### config.mk
export PLATFORM = asap7
export DESIGN_NAME = rpn_sequencer
export DESIGN_NICKNAME = d
export VERILOG_FILES = /design/src/rtl/rpn_pkg.sv /design/src/rtl/rpn_sequencer.sv
export SDC_FILE = /design/constraint.sdc
export NUM_CORES = 1
export LEC_CHECK = 0
export ABC_AREA = 0
export BUFFER_PORTS_ARGS = -buffer_cell BUFx2_ASAP7_75t_R
export CAP_MARGIN = 20
export CORE_MARGIN = 1.2
export CORE_UTILIZATION = 49
export CORNER = TC
export CTS_CLUSTER_SIZE = 24
export DETAILED_ROUTE_END_ITERATION = 16
export HOLD_SLACK_MARGIN = 2.0
export PLACE_DENSITY = 0.74
export SYNTH_ARGS = -nofsm -noshare
export SYNTH_HDL_FRONTEND = slang
export SYNTH_SLANG_ARGS = --single-unit
export TNS_END_PERCENT = 1
### constraint.sdc
# times in ps, capacitances in fF
create_clock -name clk -period 400 [get_ports clk]
set_clock_uncertainty 20 [all_clocks]
set_input_delay 100 -clock clk [delete_from_list [all_inputs] [get_ports clk]]
set_output_delay 100 -clock clk [all_outputs]
set_load 1 [all_outputs]
### src/rtl/rpn_pkg.sv
// Shared opcode, error-code and state definitions for the RPN expression sequencer.
package rpn_pkg;

  localparam logic [2:0] OP_NOP  = 3'b000;
  localparam logic [2:0] OP_ADD  = 3'b100;
  localparam logic [2:0] OP_MUL  = 3'b101;
  localparam logic [2:0] OP_PUSH = 3'b110;
  localparam logic [2:0] OP_POP  = 3'b111;

  localparam logic [1:0] ERR_OK    = 2'b00;
  localparam logic [1:0] ERR_UNDER = 2'b01;
  localparam logic [1:0] ERR_FULL  = 2'b10;
  localparam logic [1:0] ERR_DEPTH = 2'b11;

  typedef enum logic [2:0] {
    IDLE, EXEC, CHECK, FPOP, FCHK, FLUSH, DRAIN, DONE
  } state_e;

endpackage

### src/rtl/rpn_sequencer.sv
// Evaluates one RPN expression per result record by driving a stack-based ALU.
// Optional RPN_OVF_ABORT_EN: ALU overflow aborts the expression with a stack/ALU error.
module rpn_sequencer
  import rpn_pkg::*;
#(
  parameter int N        = 4,
  parameter int MAX_SIZE = 1024
) (
  input  logic         clk,
  input  logic         rst,
  input  logic         tok_valid,
  output logic         tok_ready,
  input  logic         tok_is_op,
  input  logic [N-1:0] tok_data,
  input  logic         tok_last,
  output logic [2:0]   alu_opcode,
  output logic [N-1:0] alu_input_data,
  input  logic [N-1:0] alu_output_data,
  input  logic         alu_overflow,
  input  logic         alu_success,
  output logic         res_valid,
  input  logic         res_ready,
  output logic [N-1:0] res_data,
  output logic         res_overflow,
  output logic [1:0]   res_err
);

  localparam int DW = $clog2(MAX_SIZE + 1);
  localparam logic [DW-1:0] DEPTH_MAX = DW'(MAX_SIZE);

  state_e         state_q, state_d;
  logic [DW-1:0]  depth_q, depth_d;
  logic           is_op_q, is_op_d;
  logic           mul_q, mul_d;
  logic [N-1:0]   data_q, data_d;
  logic           last_q, last_d;
  logic [N-1:0]   res_data_q, res_data_d;
  logic           res_ovf_q, res_ovf_d;
  logic [1:0]     res_err_q, res_err_d;
  logic           ovf_abort;

`ifdef RPN_OVF_ABORT_EN
  assign ovf_abort = alu_overflow;
`else
  assign ovf_abort = 1'b0;
`endif

  // NOTE: every output and next-state signal gets a default first so no path leaves it unassigned (no latches).
  always_comb begin
    state_d        = state_q;
    depth_d        = depth_q;
    is_op_d        = is_op_q;
    mul_d          = mul_q;
    data_d         = data_q;
    last_d         = last_q;
    res_data_d     = res_data_q;
    res_ovf_d      = res_ovf_q;
    res_err_d      = res_err_q;
    tok_ready      = 1'b0;
    alu_opcode     = OP_NOP;
    alu_input_data = '0;
    res_valid      = 1'b0;

    case (state_q)
      IDLE: begin
        tok_ready = 1'b1;
        if (tok_valid) begin
          is_op_d = tok_is_op;
          mul_d   = tok_data[0];
          data_d  = tok_data;
          last_d  = tok_last;
          if (tok_is_op && depth_q < DW'(2)) begin
            res_err_d = ERR_UNDER;
            state_d   = tok_last ? DRAIN : FLUSH;
          end else if (!tok_is_op && depth_q == DEPTH_MAX) begin
            res_err_d = ERR_FULL;
            state_d   = tok_last ? DRAIN : FLUSH;
          end else begin
            state_d = EXEC;
          end
        end
      end
      EXEC: begin
        if (is_op_q) begin
          alu_opcode = mul_q ? OP_MUL : OP_ADD;
          depth_d    = depth_q - DW'(1);
        end else begin
          alu_opcode     = OP_PUSH;
          alu_input_data = data_q;
          depth_d        = depth_q + DW'(1);
        end
        state_d = CHECK;
      end
      CHECK: begin
        res_ovf_d = res_ovf_q | alu_overflow;
        if (!alu_success || ovf_abort) begin
          res_err_d = ERR_FULL;
          state_d   = last_q ? DRAIN : FLUSH;
        end else if (last_q) begin
          if (depth_q == DW'(1)) begin
            state_d = FPOP;
          end else begin
            res_err_d = ERR_DEPTH;
            state_d   = DRAIN;
          end
        end else begin
          state_d = IDLE;
        end
      end
      FPOP: begin
        alu_opcode = OP_POP;
        depth_d    = '0;
        state_d    = FCHK;
      end
      FCHK: begin
        if (alu_success) begin
          res_data_d = alu_output_data;
        end else begin
          res_data_d = '0;
          res_err_d  = ERR_FULL;
        end
        state_d = DONE;
      end
      FLUSH: begin
        tok_ready = 1'b1;
        if (tok_valid && tok_last) state_d = DRAIN;
      end
      DRAIN: begin
        // Unwind whatever the aborted expression left on the ALU stack.
        if (depth_q != '0) begin
          alu_opcode = OP_POP;
          depth_d    = depth_q - DW'(1);
        end else begin
          res_data_d = '0;
          state_d    = DONE;
        end
      end
      DONE: begin
        res_valid = 1'b1;
        if (res_ready) begin
          res_ovf_d = 1'b0;
          res_err_d = ERR_OK;
          state_d   = IDLE;
        end
      end
      default: state_d = IDLE;
    endcase
  end

  // NOTE: state registers use non-blocking assignments so all flops update together at the edge.
  always_ff @(posedge clk or posedge rst) begin
    if (rst) begin
      state_q    <= IDLE;
      depth_q    <= '0;
      is_op_q    <= 1'b0;
      mul_q      <= 1'b0;
      data_q     <= '0;
      last_q     <= 1'b0;
      res_data_q <= '0;
      res_ovf_q  <= 1'b0;
      res_err_q  <= ERR_OK;
    end else begin
      state_q    <= state_d;
      depth_q    <= depth_d;
      is_op_q    <= is_op_d;
      mul_q      <= mul_d;
      data_q     <= data_d;
      last_q     <= last_d;
      res_data_q <= res_data_d;
      res_ovf_q  <= res_ovf_d;
      res_err_q  <= res_err_d;
    end
  end

  assign res_data     = res_data_q;
  assign res_overflow = res_ovf_q;
  assign res_err      = res_err_q;

endmodule

Word-level counts from Yosys, hierarchy flattened
Cells that the tools add are included.

cells by class
  multiplexer cells = 37
  bitwise operators = 1
  eq/ne operators = 18
  reductions and logical operators = 17
  order comparisons = 1
  add/sub/neg operators = 2

operator list
  kind                   count
  $pmux 11 s3            1
  $mux 3                 10
  $pmux 3 s8             1
  $mux 11                2
  $mux 2                 11
  $mux 4                 4
  $eq 3x3->1 const B     4
  $ne 2x2->1 const B     6
  $add 11x1->11 const B  1
  $eq 11x1->1 const B    1
  $eq 11x11->1 const B   1
  $lt 11x2->1 const B    1
  $reduce_bool 11->1     1
  $sub 11x1->11 const B  1
  $ne 3x3->1 const B     3
  $pmux 3 s3             1
  $pmux 2 s4             1
  $pmux 4 s2             1
  $reduce_and 2->1       4
  $reduce_and 7->1       1
  $eq 3x2->1 const B     2
  $mux 1                 4
  $reduce_and 4->1       1
  $reduce_bool 2->1      2
  9 further kinds        11

word-level totals
  logic and storage cells = 85
  register bits after elaboration = 28
  bits of input ports = 16

Longest topological paths before layout
  word-level depth = 6
  depth in mapped cells = 8
  mapped depth without buffers = 7

Least setup slack after synthesis
No wires, ideal clock.

  path type = reg-to-output
  from = reg depth_q[4]
  to = out alu_opcode[2]
  stages on the path, launching flop included = 5
  data arrival time = 217.5 ps
  slack = 62.5 ps
  path buffers = 0
  required time = 280.0 ps
  path through = DFFASRHQNx1 AND4x2 AND4x2 OA21x2 INVx4

on the way
  cells in the longest elaborated chain, start to end = 3

RTL lines
  element                 RTL line              RTL
  start, declared         rpn_sequencer.sv:32   logic [DW-1:0] depth_q, depth_d;
  start signal, assigned  rpn_sequencer.sv:164  depth_q <= depth_d;
  $reduce_bool 11->1      rpn_sequencer.sv:130  if (depth_q != '0) begin
  $mux 3                  rpn_sequencer.sv:130
  $pmux 3 s3              rpn_sequencer.sv:64   case (state_q)
  end, declared           rpn_sequencer.sv:16   output logic [2:0] alu_opcode,

No other way between the ends.

Worst setup path in the final report
  from = reg state_q[0]
  to = out tok_ready

on the way
  cells in the longest elaborated chain, start to end = 3

RTL lines
  element                                        RTL line              RTL
  start, declared                                rpn_sequencer.sv:31   state_e state_q, state_d;
  start signal, assigned                         rpn_sequencer.sv:163  state_q <= state_d;
  $eq 3x3->1 or $logic_not 3->1 (tied branches)  rpn_sequencer.sv:64
  $reduce_or 2->1 (no line) *                    n/a
  $mux 1 *                                       rpn_sequencer.sv:64
  end, declared                                  rpn_sequencer.sv:12   output logic tok_ready,

Mark *: on every way between the ends. The rest lies on a longest branch, timed or not.

==> flow_summary.json <==
{
  "worst_slew_pin_slew_ps": 227,
  "leakage_nw": 27.7,
  "place_area_um2": 35.0,
  "cts-buffers-inserted": 3,
  "dp_hpwl_um": 476,
  "finalSetupViolations": 0,
  "overflow": 0,
  "coreArea_um2": 58.8,
  "clockBufferDepth": 2,
  "vias": 2495,
  "regArea_um2": 10.2,
  "period_needed_ps": 391,
  "rows": 28,
  "syn-mean-instance-area_um2": 0.124,
  "start_util_pct": 51.1,
  "io_pins": 32,
  "final_cell_mix": "34 x BUFx2, 32 x INVx1, 27 x DFFASRHQNx1, 27 x TIEHIx1, 27 x BUFx3",
  "grt_pass1_vias": 2275,
  "finish.instance_area_um2": 36.4,
  "hold_class": "input port to register",
  "drtAntennaViolNets": 0,
  "clock_latency_ps": 54,
  "crit_fanout": 7,
  "synthFlopType": "DFFASRHQNx1",
  "final_common_cell": "BUFx2",
  "reg2reg_depth": 8,
  "antenna_cells": 0,
  "final_util_pct": 61.9,
  "cts_tree": "built",
  "synth-seq-cells": 27,
  "wl_um": 627,
  "hold_slack_ps": 36.9,
  "worst_slack_ps": 9.38,
  "multi_input_area_um2": 16.8,
  "area_growth_pct": 21.0,
  "htree_levels": 1,
  "synthCells": 242,
  "holdPathEnd": "data_q[0]",
  "grt_pass1_wl_um": 1030,
  "yosysWarningCount": 1,
  "timing.fmax_mhz": 2560,
  "min-delay-start": "tok_data[0]",
  "hold_violations": 0,
  "cp-end-kind": "output pin",
  "layout.nets": 332,
  "clkTransAtPathRegs_ps": 52,
  "total_power_uw": 650,
  "finalMaxSlewViolations": 0,
  "first_pass_iters": 3,
  "grt_usage_pct": 7.65,
  "slew_headroom_pct": 29.0,
  "ir_worst_vdd_uv": 3920,
  "die_area_um2": 105,
  "status": "complete, no violations",
  "hold_depth": 2,
  "r2r_end": "depth_q[4]",
  "wl_m2_um": 239,
  "arrival_ps": 271,
  "drive_gt1_share_pct": 36.5,
  "fin_cells": 371,
  "place_ws_ps": 38.5,
  "critPathLaunchType": "register",
  "initialDrtViolationCount": 76,
  "fin_setup_tns_ps": 0,
  "nFillCells": 347,
  "m4_length_um": 73,
  "via_per_inst": 6.73,
  "die_h_um": 10.2,
  "port_buffers": 31,
  "cts_num_sinks": 27,
  "dpl.cell_count": 355,
  "required_ps": 280,
  "grt_max_degree": 28,
  "die_w_um": 10.2,
  "synth_cell_types": 34,
  "power.density_nw_per_um2": 17900,
  "path_class": "register to output pin",
  "async_reset_ff_share_pct": 100,
  "gp_congestion": 0.567,
  "drv_cap": 0,
  "wl_per_cell_um": 1.69,
  "crit-reg2reg-launch": "state_q[0]",
  "cts_root_buffer": "BUFx2",
  "finalCritPeriodShare_pct": 97.7,
  "drcViolationCount": 0,
  "syn_area_um2": 30.0,
  "worst-r2r-setup-slack_ps": 42,
  "wl_m3_um": 304,
  "seq_area_frac_synth_pct": 34.1
}
kinds of logic after synthesis:
kind of cell / count (synthesis) / share of synthesized area, %
AND/OR/NAND/NOR: 85 / 25.9
AO/OA/AOI/OAI: 75 / 27.4
buffers and inverters: 49 / 9.80
flip-flops: 27 / 34.1
XOR/XNOR: 5 / 2.72
other: 1 / 0.146
routing by layer:
layer / vias to the layer above / global-route usage, % / share of wire, %
M4: 14 / 2.31 / 12
M5: 0 / 1.32 / 1.4
M1: 965 / - / -
M7: - / 0 / 0
M6: 0 / 0 / 0
M2: 1349 / 18.5 / 38
M3: 167 / 15.0 / 48
report_power, final:
part | switching [mW] | total (mW) | internal [mW] | leakage [nW]
logic | 0.232 | 0.461 | 0.229 | 22.8
clock network | 0.0257 | 0.0348 | 0.00911 | 0.307
registers | 0.0256 | 0.154 | 0.128 | 4.62
total | 0.283 | 0.650 | 0.366 | 27.7
registers in the layout, summed over array words and instances (netlist names):
register	flops
is_op_q	1
depth_q	11
data_q	4
res_overflow	1
state_q	3
last_q	1
res_err	2
res_data	4
critical path, cell delays in order, from the launching register on:
cell	delay, ps
DFFASRHQNx1	82
BUFx3	28
BUFx3	25
XNOR2x2	41
AND2x2	21
BUFx2	19
cell type report:
cell class / count / area share [%]
tie: 27 / 3.25
inverter: 34 / 4.25
clock buffer: 3 / 0.601
tap: 56 / 4.49
multi-input combinational: 165 / 46.3
timing repair buffer: 58 / 12.7
sequential: 27 / 28.1
clock inverter: 1 / 0.241
synthesized netlist by cell type, types with 3 or more instances:
master	count	area, um^2
AND3x1	10	0.875
NAND2x1	19	1.66
OR2x2	7	0.612
AND2x2	8	0.700
OR3x1	13	1.14
AO221x1	4	0.583
DFFASRHQNx1	27	10.2
INVx1	33	1.44
NOR2x1	13	1.14
XNOR2x2	4	0.642
AO32x1	8	0.933
OAI21x1	6	0.700
BUFx6f	4	0.583
OA21x2	17	1.74
BUFx2	9	0.656
AND4x1	8	0.816
AOI21x1	3	0.350
AO21x1	21	1.84
OA211x2	8	0.933
how the worst max path moves through the flow:
stage                     from  cells after the start  slack, ps            end
CTS                 depth_q[5]                      5          5  alu_opcode[2]
global placement    depth_q[6]                      5         42  alu_opcode[2]
detailed placement  depth_q[6]                      5         38  alu_opcode[2]
global route        state_q[0]                      5       -0.3      tok_ready
floorplan           depth_q[4]                      4         63  alu_opcode[2]
finish              state_q[0]                      5          9      tok_ready
timing repair:
item                       in CTS  in global routing
hold buffers                    0                  0
pin swaps                       1                  2
setup endpoints to repair       7                  6
gates resized for setup         0                  2
setup buffers                  10                  2
(Power assumes the default switching activity.)
